[src/rtl/clock_pkg.sv]
// Shared time-of-day widths, constants and alarm state encoding used by
// the clock counter and its downstream alarm logic.
package clock_pkg;

    typedef enum logic [1:0] {
        IDLE    = 2'd0,
        ARMED   = 2'd1,
        RINGING = 2'd2,
        SNOOZE  = 2'd3
    } alarm_state_t;

    localparam int SEC_PER_MIN   = 60;
    localparam int MIN_PER_HOUR  = 60;
    localparam int HOURS_PER_DAY = 24;

    localparam int SEC_W  = 6;
    localparam int MIN_W  = 6;
    localparam int HOUR_W = 5;

    // Wide enough for the longest snooze (15 minutes of seconds).
    localparam int SNZ_W = $clog2(15 * 60 + 1);

    function automatic logic time_valid(input logic [MIN_W-1:0]  m,
                                        input logic [HOUR_W-1:0] h);
        return (m < MIN_W'(MIN_PER_HOUR)) && (h < HOUR_W'(HOURS_PER_DAY));
    endfunction

endpackage

[src/rtl/sec_countdown.sv]
// Loadable seconds down-counter: decrements once per sec_tick, stops at zero,
// and flags the tick on which it reaches zero.
module sec_countdown
    import clock_pkg::*;
#(
    parameter int W = SNZ_W
) (
    input  logic         clk,
    input  logic         reset,
    input  logic         sec_tick,
    input  logic         load,
    input  logic         clr,
    input  logic [W-1:0] load_val,
    output logic         zero,
    output logic         expire
);

    logic [W-1:0] count_q;
    logic [W-1:0] count_d;

    // Next count: clear beats load beats decrement.
    always_comb begin
        count_d = count_q;
        if (clr) begin
            count_d = {W{1'b0}};
        end else if (load) begin
            count_d = load_val;
        end else if (sec_tick && (count_q != {W{1'b0}})) begin
            count_d = count_q - W'(1);
        end else begin
            count_d = count_q;
        end
    end

    // Counter register.
    always_ff @(posedge clk or posedge reset) begin
        if (reset) begin
            count_q <= {W{1'b0}};
        end else begin
            count_q <= count_d;
        end
    end

    assign zero   = (count_q == {W{1'b0}});
    assign expire = sec_tick && (count_q == W'(1));

endmodule

[src/rtl/alarm_unit.sv]
// Single programmable alarm: matches hour:minute from the clock counter, rings
// with a buzzer square wave, and supports bounded snooze, dismiss and timeout.
module alarm_unit
    import clock_pkg::*;
#(
    parameter int SNOOZE_MIN     = 5,
    parameter int RING_TIMEOUT_S = 60,
    parameter int MAX_SNOOZE     = 3
) (
    input  logic              clk,
    input  logic              reset,
    input  logic              sec_tick,
    input  logic [SEC_W-1:0]  time_sec,
    input  logic [MIN_W-1:0]  time_min,
    input  logic [HOUR_W-1:0] time_hour,
    input  logic              set_en,
    input  logic [MIN_W-1:0]  set_min,
    input  logic [HOUR_W-1:0] set_hour,
    input  logic              arm,
    input  logic              disarm,
    input  logic              snooze,
    input  logic              dismiss,
    output logic [MIN_W-1:0]  alarm_min,
    output logic [HOUR_W-1:0] alarm_hour,
    output logic              armed,
    output logic              ringing,
    output logic              snooze_active,
    output logic [1:0]        snooze_count,
    output logic              buzzer,
    output logic              set_err
);

    localparam logic [SNZ_W-1:0] SNZ_LOAD   = SNZ_W'(SNOOZE_MIN * SEC_PER_MIN);
    localparam logic [7:0]       RING_LIMIT = 8'(RING_TIMEOUT_S);
    localparam logic [1:0]       SNZ_MAX    = 2'(MAX_SNOOZE);

    alarm_state_t      state_q, state_d;
    logic [MIN_W-1:0]  alarm_min_q, alarm_min_d;
    logic [HOUR_W-1:0] alarm_hour_q, alarm_hour_d;
    logic              match_prev_q, match_prev_d;
    logic [7:0]        ring_cnt_q, ring_cnt_d;
    logic [1:0]        snooze_count_q, snooze_count_d;
    logic              buzzer_q, buzzer_d;
    logic              set_err_q, set_err_d;
    logic              armed_q, ringing_q, snooze_active_q;

    logic       match_now, trigger, set_allowed;
    logic [7:0] ring_inc;
    logic       ring_expire;
    logic       snz_load, snz_clr, snz_zero, snz_expire;

    // Seconds are irrelevant to an hour:minute alarm.
    logic unused_time_sec;
    assign unused_time_sec = ^time_sec;

    assign match_now   = (time_hour == alarm_hour_q) && (time_min == alarm_min_q);
    assign trigger     = match_now && !match_prev_q;
    assign set_allowed = (state_q == IDLE) || (state_q == ARMED);
    assign ring_inc    = (ring_cnt_q == 8'hFF) ? ring_cnt_q : ring_cnt_q + 8'd1;
    assign ring_expire = sec_tick && (ring_inc >= RING_LIMIT);

    sec_countdown #(.W(SNZ_W)) u_snz_cnt (
        .clk      (clk),
        .reset    (reset),
        .sec_tick (sec_tick),
        .load     (snz_load),
        .clr      (snz_clr),
        .load_val (SNZ_LOAD),
        .zero     (snz_zero),
        .expire   (snz_expire)
    );

    // Alarm-time writes and edge detection of the hour:minute match.
    always_comb begin
        alarm_min_d  = alarm_min_q;
        alarm_hour_d = alarm_hour_q;
        set_err_d    = 1'b0;
        match_prev_d = match_now;
        if (set_en && set_allowed) begin
            if (time_valid(set_min, set_hour)) begin
                alarm_min_d  = set_min;
                alarm_hour_d = set_hour;
                // Writing the current time must not fire this minute.
                match_prev_d = 1'b1;
            end else begin
                set_err_d = 1'b1;
            end
        end else begin
            set_err_d = 1'b0;
        end
    end

    // Alarm state transitions in priority disarm > dismiss > snooze > expiry > trigger > arm.
    always_comb begin
        state_d        = state_q;
        ring_cnt_d     = ring_cnt_q;
        snooze_count_d = snooze_count_q;
        buzzer_d       = buzzer_q;
        snz_load       = 1'b0;
        snz_clr        = 1'b0;
        case (state_q)
            IDLE: begin
                buzzer_d = 1'b0;
                if (arm) begin
                    state_d = ARMED;
                end else begin
                    state_d = IDLE;
                end
            end
            ARMED: begin
                buzzer_d = 1'b0;
                if (disarm) begin
                    state_d = IDLE;
                end else if (trigger) begin
                    state_d        = RINGING;
                    ring_cnt_d     = 8'd0;
                    snooze_count_d = 2'd0;
                end else begin
                    state_d = ARMED;
                end
            end
            RINGING: begin
                if (disarm) begin
                    state_d  = IDLE;
                    buzzer_d = 1'b0;
                end else if (dismiss) begin
                    state_d        = ARMED;
                    snooze_count_d = 2'd0;
                    buzzer_d       = 1'b0;
                end else if (snooze && (snooze_count_q < SNZ_MAX)) begin
                    state_d        = SNOOZE;
                    snooze_count_d = snooze_count_q + 2'd1;
                    snz_load       = 1'b1;
                    buzzer_d       = 1'b0;
                end else if (ring_expire) begin
                    state_d        = ARMED;
                    snooze_count_d = 2'd0;
                    buzzer_d       = 1'b0;
                end else if (sec_tick) begin
                    ring_cnt_d = ring_inc;
                    buzzer_d   = ~buzzer_q;
                end else begin
                    state_d = RINGING;
                end
            end
            SNOOZE: begin
                buzzer_d = 1'b0;
                if (disarm) begin
                    state_d = IDLE;
                    snz_clr = 1'b1;
                end else if (dismiss) begin
                    state_d        = ARMED;
                    snooze_count_d = 2'd0;
                    snz_clr        = 1'b1;
                end else if (snz_expire || snz_zero) begin
                    state_d    = RINGING;
                    ring_cnt_d = 8'd0;
                end else begin
                    state_d = SNOOZE;
                end
            end
            default: begin
                state_d  = IDLE;
                buzzer_d = 1'b0;
                snz_clr  = 1'b1;
            end
        endcase
    end

    // State, alarm time and registered outputs.
    always_ff @(posedge clk or posedge reset) begin
        if (reset) begin
            state_q         <= IDLE;
            alarm_min_q     <= {MIN_W{1'b0}};
            alarm_hour_q    <= {HOUR_W{1'b0}};
            match_prev_q    <= 1'b0;
            ring_cnt_q      <= 8'd0;
            snooze_count_q  <= 2'd0;
            buzzer_q        <= 1'b0;
            set_err_q       <= 1'b0;
            armed_q         <= 1'b0;
            ringing_q       <= 1'b0;
            snooze_active_q <= 1'b0;
        end else begin
            state_q         <= state_d;
            alarm_min_q     <= alarm_min_d;
            alarm_hour_q    <= alarm_hour_d;
            match_prev_q    <= match_prev_d;
            ring_cnt_q      <= ring_cnt_d;
            snooze_count_q  <= snooze_count_d;
            buzzer_q        <= buzzer_d;
            set_err_q       <= set_err_d;
            armed_q         <= (state_d != IDLE);
            ringing_q       <= (state_d == RINGING);
            snooze_active_q <= (state_d == SNOOZE);
        end
    end

    assign alarm_min     = alarm_min_q;
    assign alarm_hour    = alarm_hour_q;
    assign armed         = armed_q;
    assign ringing       = ringing_q;
    assign snooze_active = snooze_active_q;
    assign snooze_count  = snooze_count_q;
    assign buzzer        = buzzer_q;
    assign set_err       = set_err_q;

endmodule

[config.mk]
export PLATFORM = asap7
export DESIGN_NAME = alarm_unit
export DESIGN_NICKNAME = d
export VERILOG_FILES = /design/src/rtl/clock_pkg.sv /design/src/rtl/sec_countdown.sv /design/src/rtl/alarm_unit.sv
export SDC_FILE = /design/constraint.sdc
export NUM_CORES = 1
export LEC_CHECK = 0
export ABC_AREA = 1
export BUFFER_PORTS_ARGS = -buffer_cell BUFx2_ASAP7_75t_R
export CORE_ASPECT_RATIO = 0.8
export CORE_UTILIZATION = 45
export CORNER = WC
export DETAILED_ROUTE_END_ITERATION = 6
export PLACE_DENSITY = 0.75
export REMOVE_ABC_BUFFERS = 1
export SLEW_MARGIN = 0
export SYNTH_ARGS = -nofsm -noshare
export SYNTH_HDL_FRONTEND = slang
export SYNTH_HIERARCHICAL = 1
export SYNTH_MINIMUM_KEEP_SIZE = 0
export SYNTH_SLANG_ARGS = --single-unit
export TNS_END_PERCENT = 30
[constraint.sdc]
# times in ps, capacitances in fF
create_clock -name clk -period 540 [get_ports clk]
set_input_delay 135 -clock clk [delete_from_list [all_inputs] [get_ports clk]]
set_output_delay 135 -clock clk [all_outputs]
set_load 3 [all_outputs]
# Yosys cells after proc, flatten, opt, wreduce, memory -nomap -nowiden
# Index checks and enable logic that the tools add are counted.
[word_totals]
reg_bits = 39
elab_cells = 116
[classes]
addsub = 3
order_cmp = 4
n_eq_ne = 22
n_mux = 53
bitwise = 1
n_reduce_logical = 21
[op_table]
columns = ["op", "count"]
rows = [
  ["two-way mux 8 bit", 11],
  ["two-way mux 2 bit", 17],
  ["two-way mux 10 bit", 3],
  ["one-hot mux 8 bit (3 select lines)", 1],
  ["inequality test 2 bit (second input constant)", 11],
  ["two-way mux 1 bit", 18],
  ["AND reduction 11 bit", 1],
  ["== test 10 x 1 -> 1 bit (second input constant)", 1],
  ["zero test 10 bit", 1],
  ["nonzero test 10 bit", 1],
  ["subtractor 10 x 1 -> 10 bit (second input constant)", 1],
  ["adder 8 x 1 -> 8 bit (second input constant)", 1],
  ["== test 2 bit (second input constant)", 4],
  ["== test 8 bit (second input constant)", 1],
  ["greater-or-equal comparator 8 x 6 -> 1 bit (second input constant)", 1],
  ["logical AND 1 bit", 8],
  ["one-hot mux 2 bit (4 select lines)", 1],
  ["AND reduction 7 bit", 1],
  ["== test 6 bit", 1],
  ["< comparator 6 bit (second input constant)", 1],
  ["inequality test 6 bit (second input constant)", 1],
  ["one-hot mux 2 bit (3 select lines)", 1],
  ["nonzero test 3 bit", 2],
  ["== test 5 bit", 1],
  ["other kinds (13)", 14],
]

# Depth between registers and ports, before layout
# Gate-level depths: netlist of the first run.
[depth]
word_depth = 10
mapped_depth = 12
depth_no_buf = 12

# Hierarchy
# The synthesis of the first run kept the hierarchy.
[modules_own_cells]
columns = ["mod", "n_inst", "cells_each", "area_each_um2", "seq_area_each_um2"]
rows = [
  ["alarm_unit", 1, 224, 29.452, 10.993],
  ["sec_countdown", 1, 108, 13.968, 3.791],
]

# Least setup slack after synthesis of the first run
# No wires, ideal clock.
[synth_path]
kind = "reg-to-reg"
startpoint = "reg u_snz_cnt.count_q[0]"
endpoint = "reg armed_q, in the netlist armed"
setup_ps = 37.9
t_arrival_ps = 444.8
setup_slack_ps = 57.3
stages_incl_launch_ff = 12
n_path_buf = 0
cell_sequence = "DFFASRHQNx1 > NAND2x2 > NOR2x2 > NAND2x2 > NOR2x1 > OR3x1 > AND3x1 > INVx1 > AOI21x1 > OAI21x1 > AOI21x1 > NAND2x1"
[synth_lines]
columns = ["element", "line", "text"]
rows = [
  ["start, declared", "sec_countdown.sv:18", "logic [W-1:0] count_q;"],
  ["start signal, assigned", "sec_countdown.sv:38", "count_q <= {W{1'b0}};"],
  ["start signal, assigned", "sec_countdown.sv:40", "count_q <= count_d;"],
  ["zero test 10 bit", "sec_countdown.sv:44", "assign zero = (count_q == {W{1'b0}});"],
  ["named net snz_zero", "alarm_unit.sv:50", "logic snz_load, snz_clr, snz_zero, snz_expire;"],
  ["logical OR 1 bit", "alarm_unit.sv:155", "end else if (snz_expire || snz_zero) begin"],
  ["two-way mux 1 bit", "alarm_unit.sv:155", ""],
  ["two-way mux 2 bit", "alarm_unit.sv:151", "end else if (dismiss) begin"],
  ["two-way mux 2 bit", "alarm_unit.sv:148", "if (disarm) begin"],
  ["one-hot mux 2 bit (4 select lines)", "alarm_unit.sv:101", "case (state_q)"],
  ["nonzero test 2 bit", "alarm_unit.sv:193", "armed_q <= (state_d != IDLE);"],
  ["end signal, assigned", "alarm_unit.sv:193", ""],
  ["end, declared", "alarm_unit.sv:45", "logic armed_q, ringing_q, snooze_active_q;"],
]
# The timed path passes the listed nets, and every way through them passes these cells.
# A chain may end at the register's enable or synchronous reset.

# Final worst setup path of the first run
[layout_path]
startpoint = "reg state_q[1]"
endpoint = "reg u_snz_cnt.count_q[4]"
[layout_between]
elab_chain_cells = 4
[layout_rtl]
columns = ["element", "line", "text"]
rows = [
  ["start, declared", "alarm_unit.sv:37", "alarm_state_t state_q, state_d;"],
  ["start signal, assigned", "alarm_unit.sv:185", "state_q <= state_d;"],
  ["== test 2 bit *", "alarm_unit.sv:101", ""],
  ["two-way mux 1 bit *", "alarm_unit.sv:101", ""],
  ["named net snz_load", "alarm_unit.sv:50", ""],
  ["two-way mux 10 bit", "sec_countdown.sv:26", "end else if (load) begin"],
  ["two-way mux 10 bit", "sec_countdown.sv:24", "if (clr) begin"],
]
# Mark *: on every way through the listed nets, which the timed path passes. The rest lies on a longest branch.

==> qor.yml, run 1 <==
grt:
  global_route.usage.m3_pct: 13.08
  grt_util_m4_pct: 2.416
  gr-total-overflow: 0
  grt_first_pass_wirelength_um: 1312
  grt-busiest-layer: "M2"
  grt_use_total_pct: 7.222
  use_m2_pct: 17.95
  grt_pass1_vias: 2936
  pin_count_of_the_biggest_net_entering_global_routing: 30
logic_synthesis:
  synth_cells: 332
  yosysUniqueCellTypes: 36
  synth_compound_gate_area_share_pct: 22.40
  yosysSeqAreaShare_pct: 34.05
  synth-warning-count: 33
  netlist_area_um2: 43.42
  total_of_flip_flops_plus_latches_after_synthesis: 39
  synth_simple_gate_area_share_pct: 29.65
  synth_adder_area_share_pct: 0
  synth_flop_cell: "DFFASRHQNx1"
  syn_area_per_cell_um2: 0.1308
  async_reset_ff_share_pct: 100.0
  main_combinational_cell_family_by_area_after_synthesis: "simple AND/OR/NAND/NOR gates"
  post_synth_xor_area_fraction_pct: 5.541
clock_network:
  clock_tree.htree_level_count: 2
  clk-insertion-delay-late_ps: 82
  post-cts-setup-buffers: 0
  cts_repair_resized_insts: 0
  cts-root-to-sink-buffers: 2
  clock-sinks: 39
  numCtsBuffers: 5
  path_clk_slew_ps: 38
  cts-hold-fix-buffers: 0
  cts_root_buf: "BUFx4"
  cts_tree: "done"
sta:
  grt_setup_unrepaired: "no"
  hold_viol: 0
  setup_viol_count_final: 0
  final_period_minus_worst_setup_slack_ps: 521.1
  timing.final.max_slew_violations: 0
  whs_ps: 73.77
  timing.slew.headroom_pct: 32.58
  top_achievable_clock_speed_ghz: 1.919
  timing.final.crit_share_pct: 96.50
  finalWorstSetupSlack_ps: 18.89
  worst_pin_slew_ps: 215.7
  finalClockSkew_ps: 5.470
drt:
  drtIter0Drc: 33
  post_drt_via_cell_ratio: 6.125
  detail_route.wirelength_um: 787
  m4RoutedLength_um: 77
  m3_length_um: 362
  detailroute.via_count: 3081
  post_drt_wl_per_cell_um: 1.565
  drt-m2-wl_um: 314
  remaining_drc_errors: 0
  drt-pass1-iter-count: 3
  antenna_left: 0
floorplanning:
  io-pin-count: 54
  dieWidth_um: 12.98
  core.rowCount: 32
  fp.dieArea_um2: 140.0
  floorplan.initialDensity_pct: 46.07
  core_region_area_um2: 94.25
  dieHeight_um: 10.79
finish:
  finish.cell_count_without_fillers: 503
  final_layout_size_suffix_gt1_share_pct: 29.38
  count_of_fill_cells_added_during_filler_insertion: 520
  area_delta_synth_final_pct: 19.54
  nNetsFinal: 474
  final_area_um2: 51.90
  num_antenna_cells: 0
  multiInputGateArea_um2: 25.00
  final-seq-area_um2: 14.78
critical_path:
  critical_path.slowest_cell: "DFFASRHQNx1"
  crit_required_ps: 595
  critical_path.startpoint: "state_q[1]$_DFF_PP0_"
  timing.critical_path.max_delay_family: "simple AND/OR/NAND/NOR gates"
  timing.critical_path.cells: "NOR2x2, INVx4, NOR2x1, AND3x1, BUFx2, NOR2x2, AND2x4, OAI21x1"
  critical-path-top-cell-by-count: "NOR2x2"
  arrival_ps: 576
  end_kind: "flop"
  startpoint_of_the_worst_register_to_register_path: "state_q[1]$_DFF_PP0_"
  crit_buf_inv: 2
  timing_worst_setup_path_type: "flop to flop"
  critical_path.max_stage_delay_ps: 125
  crit_path_max_fanout: 11
  cp-start-kind: "flop"
placement:
  place.port_buffers: 47
  hpwlAfterDp_um: 641.5
  dp_slack_ps: 25.46
  routabilityCongestion: 0.5250
  dpl_cell_area_um2: 51.02
  placed_cells_incl_taps: 495
worst_hold_path:
  min-delay-start: "set_en"
  hold_class: "input port to flop"
power:
  worst_vdd_rail_ir_drop_mv: 1.503
  power.density_cell_area_nw_per_um2: 4673
  static-leakage-power_nw: 507.6
flow_run:
  drv_cap: 0
run_status:
  run_status: "finished clean"
==> cell usage after synthesis (3+ instances only) <==
cell	count	area share, %
XOR2x2	10	3.7
OR2x2	3	0.60
NAND3x1	16	5.9
AO21x1	20	4.0
AND2x4	3	1.0
NAND2x1	27	5.4
AND4x1	3	0.71
NOR2x1	28	5.6
INVx2	4	0.54
DFFASRHQNx1	39	34
INVx1	55	5.5
AND2x2	9	1.8
NOR2x2	9	3.0
AND3x1	10	2.0
OA21x2	7	1.6
XNOR2x2	5	1.8
AOI21x1	15	4.0
OAI21x1	41	11
NAND2x2	4	1.3
OR3x1	3	0.60
==> flip-flops by register name, indices dropped and copies added, names as in the netlist <==
register / flops
alarm_min: 6
armed: 1
u_snz_cnt/count_q: 10
match_prev_q: 1
buzzer: 1
snooze_active: 1
state_q: 2
set_err: 1
ring_cnt_q: 8
alarm_hour: 5
ringing: 1
snooze_count: 2
==> cell families (layout without fill, tap and decap cells) <==
group / Yosys count / count (layout)
compound gates: 88 / 88
xor+xnor: 15 / 15
buf+inv: 68 / 129
flops: 39 / 39
other cells: 3 / 49
simple gates: 119 / 119
==> report_power, final <==
part	switching [W]	internal, W	leakage [nW]
registers	0.0000110	0.0000647	82.1
clock network	0.0000240	0.0000207	15.3
logic	0.0000687	0.0000529	410
total	0.000104	0.000138	508
==> path summary, 6_finish.rpt <==
kind / to / slack [ps] / cells past startpoint
max in group asynchronous: ringing$_DFF_PP0_ / 394 / 2
min: set_err$_DFF_PP0_ / 74 / 2
max reg2reg: u_snz_cnt/count_q[4]$_DFFE_PP0P_ / 19 / 8
min reg2reg: ring_cnt_q[7]$_DFFE_PP0P_ / 94 / 1
max: u_snz_cnt/count_q[4]$_DFFE_PP0P_ / 19 / 8
min in group asynchronous: u_snz_cnt/count_q[4]$_DFFE_PP0P_ / 85 / 2
==> cell type report <==
class / instances / area share, %
Clock buffer: 6 / 1.376
Clock inverter: 2 / 0.3371
Inverter: 61 / 5.449
Multi-Input combinational cell: 222 / 48.17
Sequential cell: 39 / 28.48
Tap cell: 64 / 3.596
Tie cell: 49 / 4.129
Timing Repair Buffer: 60 / 8.455
==> layout by cell type, fill, tap and decap left out, drive strengths merged, types with 7 or more instances in the layout <==
cell / n
BUF: 66
AND2: 12
TIEHI: 43
AOI21: 15
AND3: 10
OA21: 7
INV: 63
NOR2: 37
AO21: 20
OAI21: 41
NAND3: 17
NAND2: 31
XOR2: 10
DFFASRHQN: 39
==> layer usage <==
layer / share of wire, % / up-vias
M1: - / 1222
M2: 40 / 1673
M3: 46 / 154
M4: 9.8 / 32
M5: 4.2 / 0
M6: 0 / 0
M7: 0 / -
==> stage by stage <==
stage	TNS (ps)	util, %	power (W)
3_3_place_gp	0	54.13	0.0001968
5_1_grt	0	55.07	0.0002524
6_report	0	55.07	0.0002426
3_5_place_dp	0	54.13	0.0001993
4_1_cts	0	55.07	0.0002438
2_1_floorplan	-138.3	-	0.0001786
No activity file was read; power rests on OpenSTA's default activity.
==> inputs of run 2 (changes only) <==
--- a/config.mk
+++ b/config.mk
@@ -8,15 +8,13 @@
 export ABC_AREA = 1
 export BUFFER_PORTS_ARGS = -buffer_cell BUFx2_ASAP7_75t_R
 export CORE_ASPECT_RATIO = 0.8
-export CORE_UTILIZATION = 45
+export CORE_UTILIZATION = 57
 export CORNER = WC
 export DETAILED_ROUTE_END_ITERATION = 6
-export PLACE_DENSITY = 0.75
+export PLACE_DENSITY = 0.9
 export REMOVE_ABC_BUFFERS = 1
 export SLEW_MARGIN = 0
 export SYNTH_ARGS = -nofsm -noshare
 export SYNTH_HDL_FRONTEND = slang
-export SYNTH_HIERARCHICAL = 1
-export SYNTH_MINIMUM_KEEP_SIZE = 0
 export SYNTH_SLANG_ARGS = --single-unit
 export TNS_END_PERCENT = 30
==> qor.yml, run 2 <==
finish:
  layout.cells.most_common_list: "BUFx2, INVx1, DFFASRHQNx1, TIEHIx1, AO21x1"
  area_delta_synth_final_pct: 17.23
  final_common_cell: "BUFx2"
  final_layout_size_suffix_gt1_share_pct: 30.73  # +1.3 points
  finish.cell_count_without_fillers: 438  # -13%
  top_register_by_number_of_flip_flops: "u_snz_cnt.count_q"
  largest_register_ffs: 10  # unchanged
  num_antenna_cells: 0  # unchanged
  nNetsFinal: 420  # -11%
clock_network:
  clock_tree.htree_level_count: 2  # unchanged
  clk-insertion-delay-late_ps: 80  # -2 ps
  cts-hold-fix-buffers: 0  # unchanged
  cts_repair_resized_insts: 0  # unchanged
  post-cts-setup-buffers: 0  # unchanged
  clock-sinks: 39  # unchanged
  numCtsBuffers: 5  # unchanged
  path_clk_slew_ps: 57  # +19 ps
  cts-root-to-sink-buffers: 2  # unchanged
  cts_root_buf: "BUFx2"
  cts_tree: "done"
power:
  p_sw_share_pct: 38.51  # -4.3 points
  total_power_w: 0.0001721  # -29%
  p_clk_share_pct: 17.8  # -0.6 points
  combPwrFrac_pct: 37.6  # -13 points
  power.density_cell_area_nw_per_um2: 3723  # -20%
  internal-power_w: 0.0001054  # -24%
  p_seq_share_pct: 44.6  # +13 points
  worst_vdd_rail_ir_drop_mv: 1.100  # -27%
  netSwitchingPower_w: 0.00006626  # -36%
  static-leakage-power_nw: 457.1  # -10%
placement:
  routabilityCongestion: 0.5787  # +10%
  hpwlAfterDp_um: 563.6  # -12%
  place.port_buffers: 47  # unchanged
  placed_cells_incl_taps: 431  # -13%
logic_synthesis:
  syn_area_per_cell_um2: 0.1336  # +2.2%
  yosysTopAreaCellShare_pct: 37.50  # +3.5 points
  synth_flop_cell: "DFFASRHQNx1"
  post_synth_most_frequent_cells: "INVx1, DFFASRHQNx1, AO21x1, NOR2x1, OAI21x1"
  synth_compound_gate_area_share_pct: 21.97  # -0.43 points
  synth_cells: 295  # -11%
  synth-warning-count: 1  # -97%
  post-synth-top-area-cell: "DFFASRHQNx1"
  synth.most_common_cell: "INVx1"
  synth_area_leaders: "DFFASRHQNx1, OAI21x1, AO21x1, INVx1, NOR2x1"
  total_of_flip_flops_plus_latches_after_synthesis: 39  # unchanged
  yosysSeqAreaShare_pct: 37.50  # +3.5 points
  yosysUniqueCellTypes: 33  # -8.3%
  main_combinational_cell_family_by_area_after_synthesis: "simple AND/OR/NAND/NOR gates"
  netlist_area_um2: 39.42  # -9.2%
  async_reset_ff_share_pct: 100.0  # unchanged
  post_synth_xor_area_fraction_pct: 6.546  # +1.0 points
  synth_simple_gate_area_share_pct: 25.11  # -4.5 points
  synth_adder_area_share_pct: 0  # unchanged
critical_path:
  cp-start-kind: "flop"
  critical_path.max_stage_delay_ps: 144  # +19 ps
  critical_path.slowest_cell: "DFFASRHQNx1"
  startpoint_of_the_worst_register_to_register_path: "state_q[0]$_DFF_PP0_"
  critical_path.startpoint: "state_q[0]$_DFF_PP0_"
  timing.critical_path.cells: "INVx4, NOR2x2, INVx4, NOR2x2, NAND2x2, NOR2x2, NOR2x2, NAND2x2, INVx5, OR3x1, OAI21x1"
  crit_path_max_fanout: 9  # -2
  arrival_ps: 555  # -21 ps
  timing_worst_setup_path_type: "flop to flop"
  end_kind: "flop"
  critical-path-top-cell-by-count: "NOR2x2"
  crit_required_ps: 590  # -4 ps
sta:
  setup_viol_count_final: 0  # unchanged
  setup_total_negative_slack_ps: 0  # unchanged
  timing.slew.headroom_pct: 17.15  # -15 points
  worst_pin_slew_ps: 265.1  # +49.40 ps
  grt_setup_unrepaired: "no"
  timing.final.max_slew_violations: 0  # unchanged
  hold_viol: 0  # unchanged
  top_achievable_clock_speed_ghz: 1.982  # +3.3%
  timing.final.crit_share_pct: 93.42  # -3.1 points
  whs_ps: 70.37  # -3.401 ps
  finalClockSkew_ps: 9.883  # +4.414 ps
  final_period_minus_worst_setup_slack_ps: 504.4  # -16.66 ps
drt:
  drtIter0Drc: 46  # +39%
  antenna_left: 0  # unchanged
  m3_length_um: 325  # -10%
  drt-pass1-iter-count: 3  # unchanged
  post_drt_wl_per_cell_um: 1.571  # +0.39%
  post_drt_via_cell_ratio: 6.160  # +0.56%
  drt-m2-wl_um: 259  # -18%
  detailroute.via_count: 2698  # -12%
  remaining_drc_errors: 0  # unchanged
  detail_route.wirelength_um: 688  # -13%
  m4RoutedLength_um: 79  # +2.6%
worst_hold_path:
  hold_class: "input port to flop"
  min-delay-start: "set_en"
floorplanning:
  fp.dieArea_um2: 106.6  # -24%
  core_region_area_um2: 67.32  # -29%
  dieHeight_um: 9.438  # -12%
  core.rowCount: 27  # -16%
  floorplan.initialDensity_pct: 58.57  # +12 points
  io-pin-count: 54  # unchanged
  dieWidth_um: 11.30  # -13%
grt:
  grt_pass1_vias: 2664  # -9.3%
  grt_first_pass_wirelength_um: 1186  # -9.6%
  gr-total-overflow: 0  # unchanged
  grt_use_total_pct: 8.583  # +1.4 points
  pin_count_of_the_biggest_net_entering_global_routing: 40  # +33%
flow_run:
  drv_cap: 0  # unchanged
run_status:
  run_status: "finished clean"
## run 2: cell count changes after synthesis, moves of 4 or more
cell     previous run  this run
AO21x1             20        29
NAND3x1            16         8
NOR3x1              1         5
INVx1              55        51
NAND2x1            27        10
OAI21x1            41        24
## run 2: cell families after synthesis
family,Yosys count
AOI/OAI and AO/OA,82
other,1
buffers and inverters,65
DFF,39
and+or+nand+nor,92
xor gates and xnor gates,16
## run 2: through the flow
stage	setup WS [ps]	cell area (µm²)	util, %
after floorplan	65.93	40.46	-
final	35.55	46.22	68.66
after CTS	39.54	46.22	68.66
after detailed placement	45.35	45.71	67.90
after global routing	16.87	46.22	68.66
after global placement	48.48	45.71	67.90
## run 2: cell type report
cell class	count	area, µm²
Sequential cell	39	14.78
Fill cell	347	21.10
Clock buffer	6	0.4374
Multi-Input combinational cell	190	21.14
Inverter	59	2.843
Clock inverter	1	0.07290
Tap cell	54	1.575
Tie cell	39	1.706
Timing Repair Buffer	50	3.660
## run 2: per-layer routing
metal  vias up  global-route usage (%)  share of wire, %
M3         147                   16.57                47
M1        1082                       -                 -
M5           0                   2.370               3.3
M6           0                       0                 0
M4          26                   4.034                11
M2        1443                   19.11                38
M7           -                       0                 0
## run 2: worst paths after layout
kind	to	slack (ps)	depth (start not counted)
worst max-delay path	u_snz_cnt.count_q[7]$_DFFE_PP0P_	36	11
worst min-delay path	set_err$_DFF_PP0_	70	2
worst max register to register	u_snz_cnt.count_q[7]$_DFFE_PP0P_	36	11
worst min register to register	u_snz_cnt.count_q[7]$_DFFE_PP0P_	88	1
max in group asynchronous	snooze_active$_DFF_PP0_	363	2
min in group asynchronous	alarm_hour[2]$_DFFE_PP0P_	110	2
## run 2: worst max-delay path: cells and delay by family, from the launching register on
kind,cells,cell delay (ps)
AND/OR/NAND/NOR,7,230
flip-flops,1,144
buffers and inverters,3,85
AO/OA/AOI/OAI,1,14
## run 2: power by group through the flow
stage,Sequential (W),Clock (W),Combinational [W]
global route,0.0000776,0.0000329,0.0000682
detailed placement,0.0000780,0,0.0000646
floorplan,0.0000761,0,0.0000538
finish,0.0000767,0.0000307,0.0000647
global placement,0.0000778,0,0.0000634
CTS,0.0000765,0.0000308,0.0000647
==> inputs of run 3 (changes only) <==
--- a/config.mk
+++ b/config.mk
@@ -8,10 +8,11 @@
 export ABC_AREA = 1
 export BUFFER_PORTS_ARGS = -buffer_cell BUFx2_ASAP7_75t_R
 export CORE_ASPECT_RATIO = 0.8
-export CORE_UTILIZATION = 57
+export CORE_MARGIN = 1.5
+export CORE_UTILIZATION = 51
 export CORNER = WC
 export DETAILED_ROUTE_END_ITERATION = 6
-export PLACE_DENSITY = 0.9
+export PLACE_DENSITY = 0.86
 export REMOVE_ABC_BUFFERS = 1
 export SLEW_MARGIN = 0
 export SYNTH_ARGS = -nofsm -noshare
==> constraint.sdc (replaced) <==
# times in ps, capacitances in fF
create_clock -name clk -period 415 [get_ports clk]
set_input_delay 103.75 -clock clk [delete_from_list [all_inputs] [get_ports clk]]
set_output_delay 103.75 -clock clk [all_outputs]
set_load 3 [all_outputs]
==> qor.yml, run 3 (synthesis results as in run 2) <==
floorplanning:
  core_region_area_um2: 73.89  # +9.8%
  fp.dieArea_um2: 139.4  # +31%
  core.rowCount: 28  # +3.7%
  io-pin-count: 54  # unchanged
  dieHeight_um: 10.86  # +15%
  dieWidth_um: 12.83  # +14%
  floorplan.initialDensity_pct: 53.35  # -5.2 points
finish:
  final_layout_size_suffix_gt1_share_pct: 41.69  # +11 points
  nNetsFinal: 488  # +16%
  num_antenna_cells: 0  # unchanged
  layout.cells.most_common_list: "BUFx2, INVx1, DFFASRHQNx1, TIEHIx1, AO21x1"
  multiInputGateArea_um2: 21.27  # +0.62%
  largest_register_ffs: 10  # unchanged
  area_delta_synth_final_pct: 31.07
  finish.cell_count_without_fillers: 507  # +16%
  final-seq-area_um2: 14.78  # unchanged
  count_of_fill_cells_added_during_filler_insertion: 383  # +10%
  final_common_cell: "BUFx2"
  top_register_by_number_of_flip_flops: "u_snz_cnt.count_q"
sta:
  timing.final.crit_share_pct: 105.4  # +12 points
  hold_viol: 0  # unchanged
  finalClockSkew_ps: 9.293  # -0.5905 ps
  top_achievable_clock_speed_ghz: 2.287  # +15%
  grt_setup_unrepaired: "yes"
  timing.slew.headroom_pct: 21.86  # +4.7 points
  finalWorstSetupSlack_ps: -22.30  # -57.86 ps
  setup_viol_count_final: 18  # +18
  worst_pin_slew_ps: 250.1  # -15.08 ps
  timing.final.max_slew_violations: 0  # unchanged
  final_period_minus_worst_setup_slack_ps: 437.3  # -67.14 ps
clock_network:
  cts-hold-fix-buffers: 0  # unchanged
  clock-sinks: 39  # unchanged
  clock_tree.htree_level_count: 2  # unchanged
  numCtsBuffers: 5  # unchanged
  path_clk_slew_ps: 52  # -5 ps
  cts-root-to-sink-buffers: 2  # unchanged
  clk-insertion-delay-late_ps: 78  # -2 ps
  cts_tree: "done"
  cts_root_buf: "BUFx2"
critical_path:
  end_kind: "flop"
  cp-start-kind: "flop"
  timing_worst_setup_path_type: "flop to flop"
  crit_path_max_fanout: 5  # -4
  arrival_ps: 481  # -73 ps
  crit_required_ps: 459  # -131 ps
  timing.reg2reg.setup_slack_ps: -22  # -58 ps
run_status:
  run_status: "finished with violations"
  failing_checks: "setup timing"
drt:
  remaining_drc_errors: 0  # unchanged
  drtIter0Drc: 70  # +52%
  post_drt_wl_per_cell_um: 1.515  # -3.6%
  m3_length_um: 374  # +15%
  drt-pass1-iter-count: 3  # unchanged
  drt-m2-wl_um: 276  # +6.6%
  m4RoutedLength_um: 96  # +22%
  detail_route.wirelength_um: 768  # +12%
  antenna_left: 0  # unchanged
  detailroute.via_count: 2965  # +9.9%
  post_drt_via_cell_ratio: 5.848  # -5.1%
worst_hold_path:
  hold_class: "input port to flop"
placement:
  place.port_buffers: 47  # unchanged
  hpwlAfterDp_um: 652.6  # +16%
  routabilityCongestion: 0.5648  # -2.4%
  placed_cells_incl_taps: 498  # +16%
grt:
  grt_use_total_pct: 6.816  # -1.8 points
  grt_pass1_vias: 2875  # +7.9%
  pin_count_of_the_biggest_net_entering_global_routing: 40  # unchanged
  grt_first_pass_wirelength_um: 1255  # +5.8%
  gr-total-overflow: 0  # unchanged
power:
  static-leakage-power_nw: 572.1  # +25%
  p_clk_share_pct: 15.4  # -2.4 points
  combPwrFrac_pct: 45.7  # +8.1 points
  total_power_w: 0.0002400  # +39%
  p_seq_share_pct: 38.9  # -5.7 points
  internal-power_w: 0.0001505  # +43%
  power.density_cell_area_nw_per_um2: 4645  # +25%
  netSwitchingPower_w: 0.00008889  # +34%
  p_sw_share_pct: 37.04  # -1.5 points
  worst_vdd_rail_ir_drop_mv: 1.609  # +46%
flow_run:
  drv_cap: 0  # unchanged
## run 3: cell count changes in the layout (fill, tap and decap cells not counted), sizes merged
| cell | change |
|---|---|
| INV | -1 |
| BUF | +68 |
## run 3: power groups by stage
stage | Combinational (W) | Clock (W) | Sequential, W
floorplan | 0.0000700 | 0 | 0.0000990
global placement | 0.000107 | 0 | 0.0000946
detailed placement | 0.000109 | 0 | 0.0000954
CTS | 0.000110 | 0.0000377 | 0.0000934
global route | 0.000115 | 0.0000405 | 0.0000943
finish | 0.000110 | 0.0000370 | 0.0000933
## run 3: timing repair
| action | 4_1_cts | 5_1_grt |
|---|---|---|
| pin swaps | 15 | 13 |
| resized for setup | 4 | 3 |
| setup endpoints to repair | 19 | 24 |
| setup buffers | 2 | 1 |
## run 3: final cells by class
type / instances / share of cell area (%)
Tap cell: 56 / 3.160
Inverter: 59 / 5.502
Multi-Input combinational cell: 190 / 41.17
Sequential cell: 39 / 28.61
Clock buffer: 6 / 0.8465
Timing Repair Buffer: 118 / 17.41
Tie cell: 39 / 3.301
## run 3: final timing paths
path / from / endpoint / depth (start not counted)
worst max-delay path: ring_cnt_q[0]$_DFFE_PP0P_ / armed$_DFF_PP0_ / 9
worst min-delay path: set_en / set_err$_DFF_PP0_ / 2
worst max register to register: ring_cnt_q[0]$_DFFE_PP0P_ / armed$_DFF_PP0_ / 9
worst min register to register: u_snz_cnt.count_q[9]$_DFFE_PP0P_ / u_snz_cnt.count_q[9]$_DFFE_PP0P_ / 1
max in group asynchronous: reset / u_snz_cnt.count_q[0]$_DFFE_PP0P_ / 2
min in group asynchronous: reset / set_err$_DFF_PP0_ / 2
## run 3: critical path, stage by stage, from the launching register on
cell and delay, ps:
DFFASRHQNx1 117, NOR2x2 39, NAND2x2 31, XOR2x2 60, OAI21x1 16, AOI21x1 27
NOR2x1 25, AOI21x1 29, NOR2x2 33, NAND3x1 23
## run 3: layer usage
layer | track usage (%) | vias to the layer above | share of wire [%]
M1 | - | 1216 | -
M4 | 3.698 | 22 | 13
M2 | 14.32 | 1560 | 36
M5 | 1.709 | 0 | 2.7
M3 | 13.50 | 167 | 49
M6 | 0 | 0 | 0
M7 | 0 | - | 0
## run 3: per-stage QoR
step	hold slack (ps)	instance area [µm²]	util [%]	worst slack, ps	setup TNS [ps]
final	42.52	51.67	69.93	-22.30	-236.1
after global routing	35.91	51.67	69.93	-35.54	-547.7
after CTS	41.40	51.47	69.65	-23.92	-265.4
after detailed placement	89.91	50.72	68.65	-34.69	-419.9
after global placement	88.04	50.72	68.65	-31.29	-360.6
after floorplan	83.85	40.46	-	-59.07	-633.1
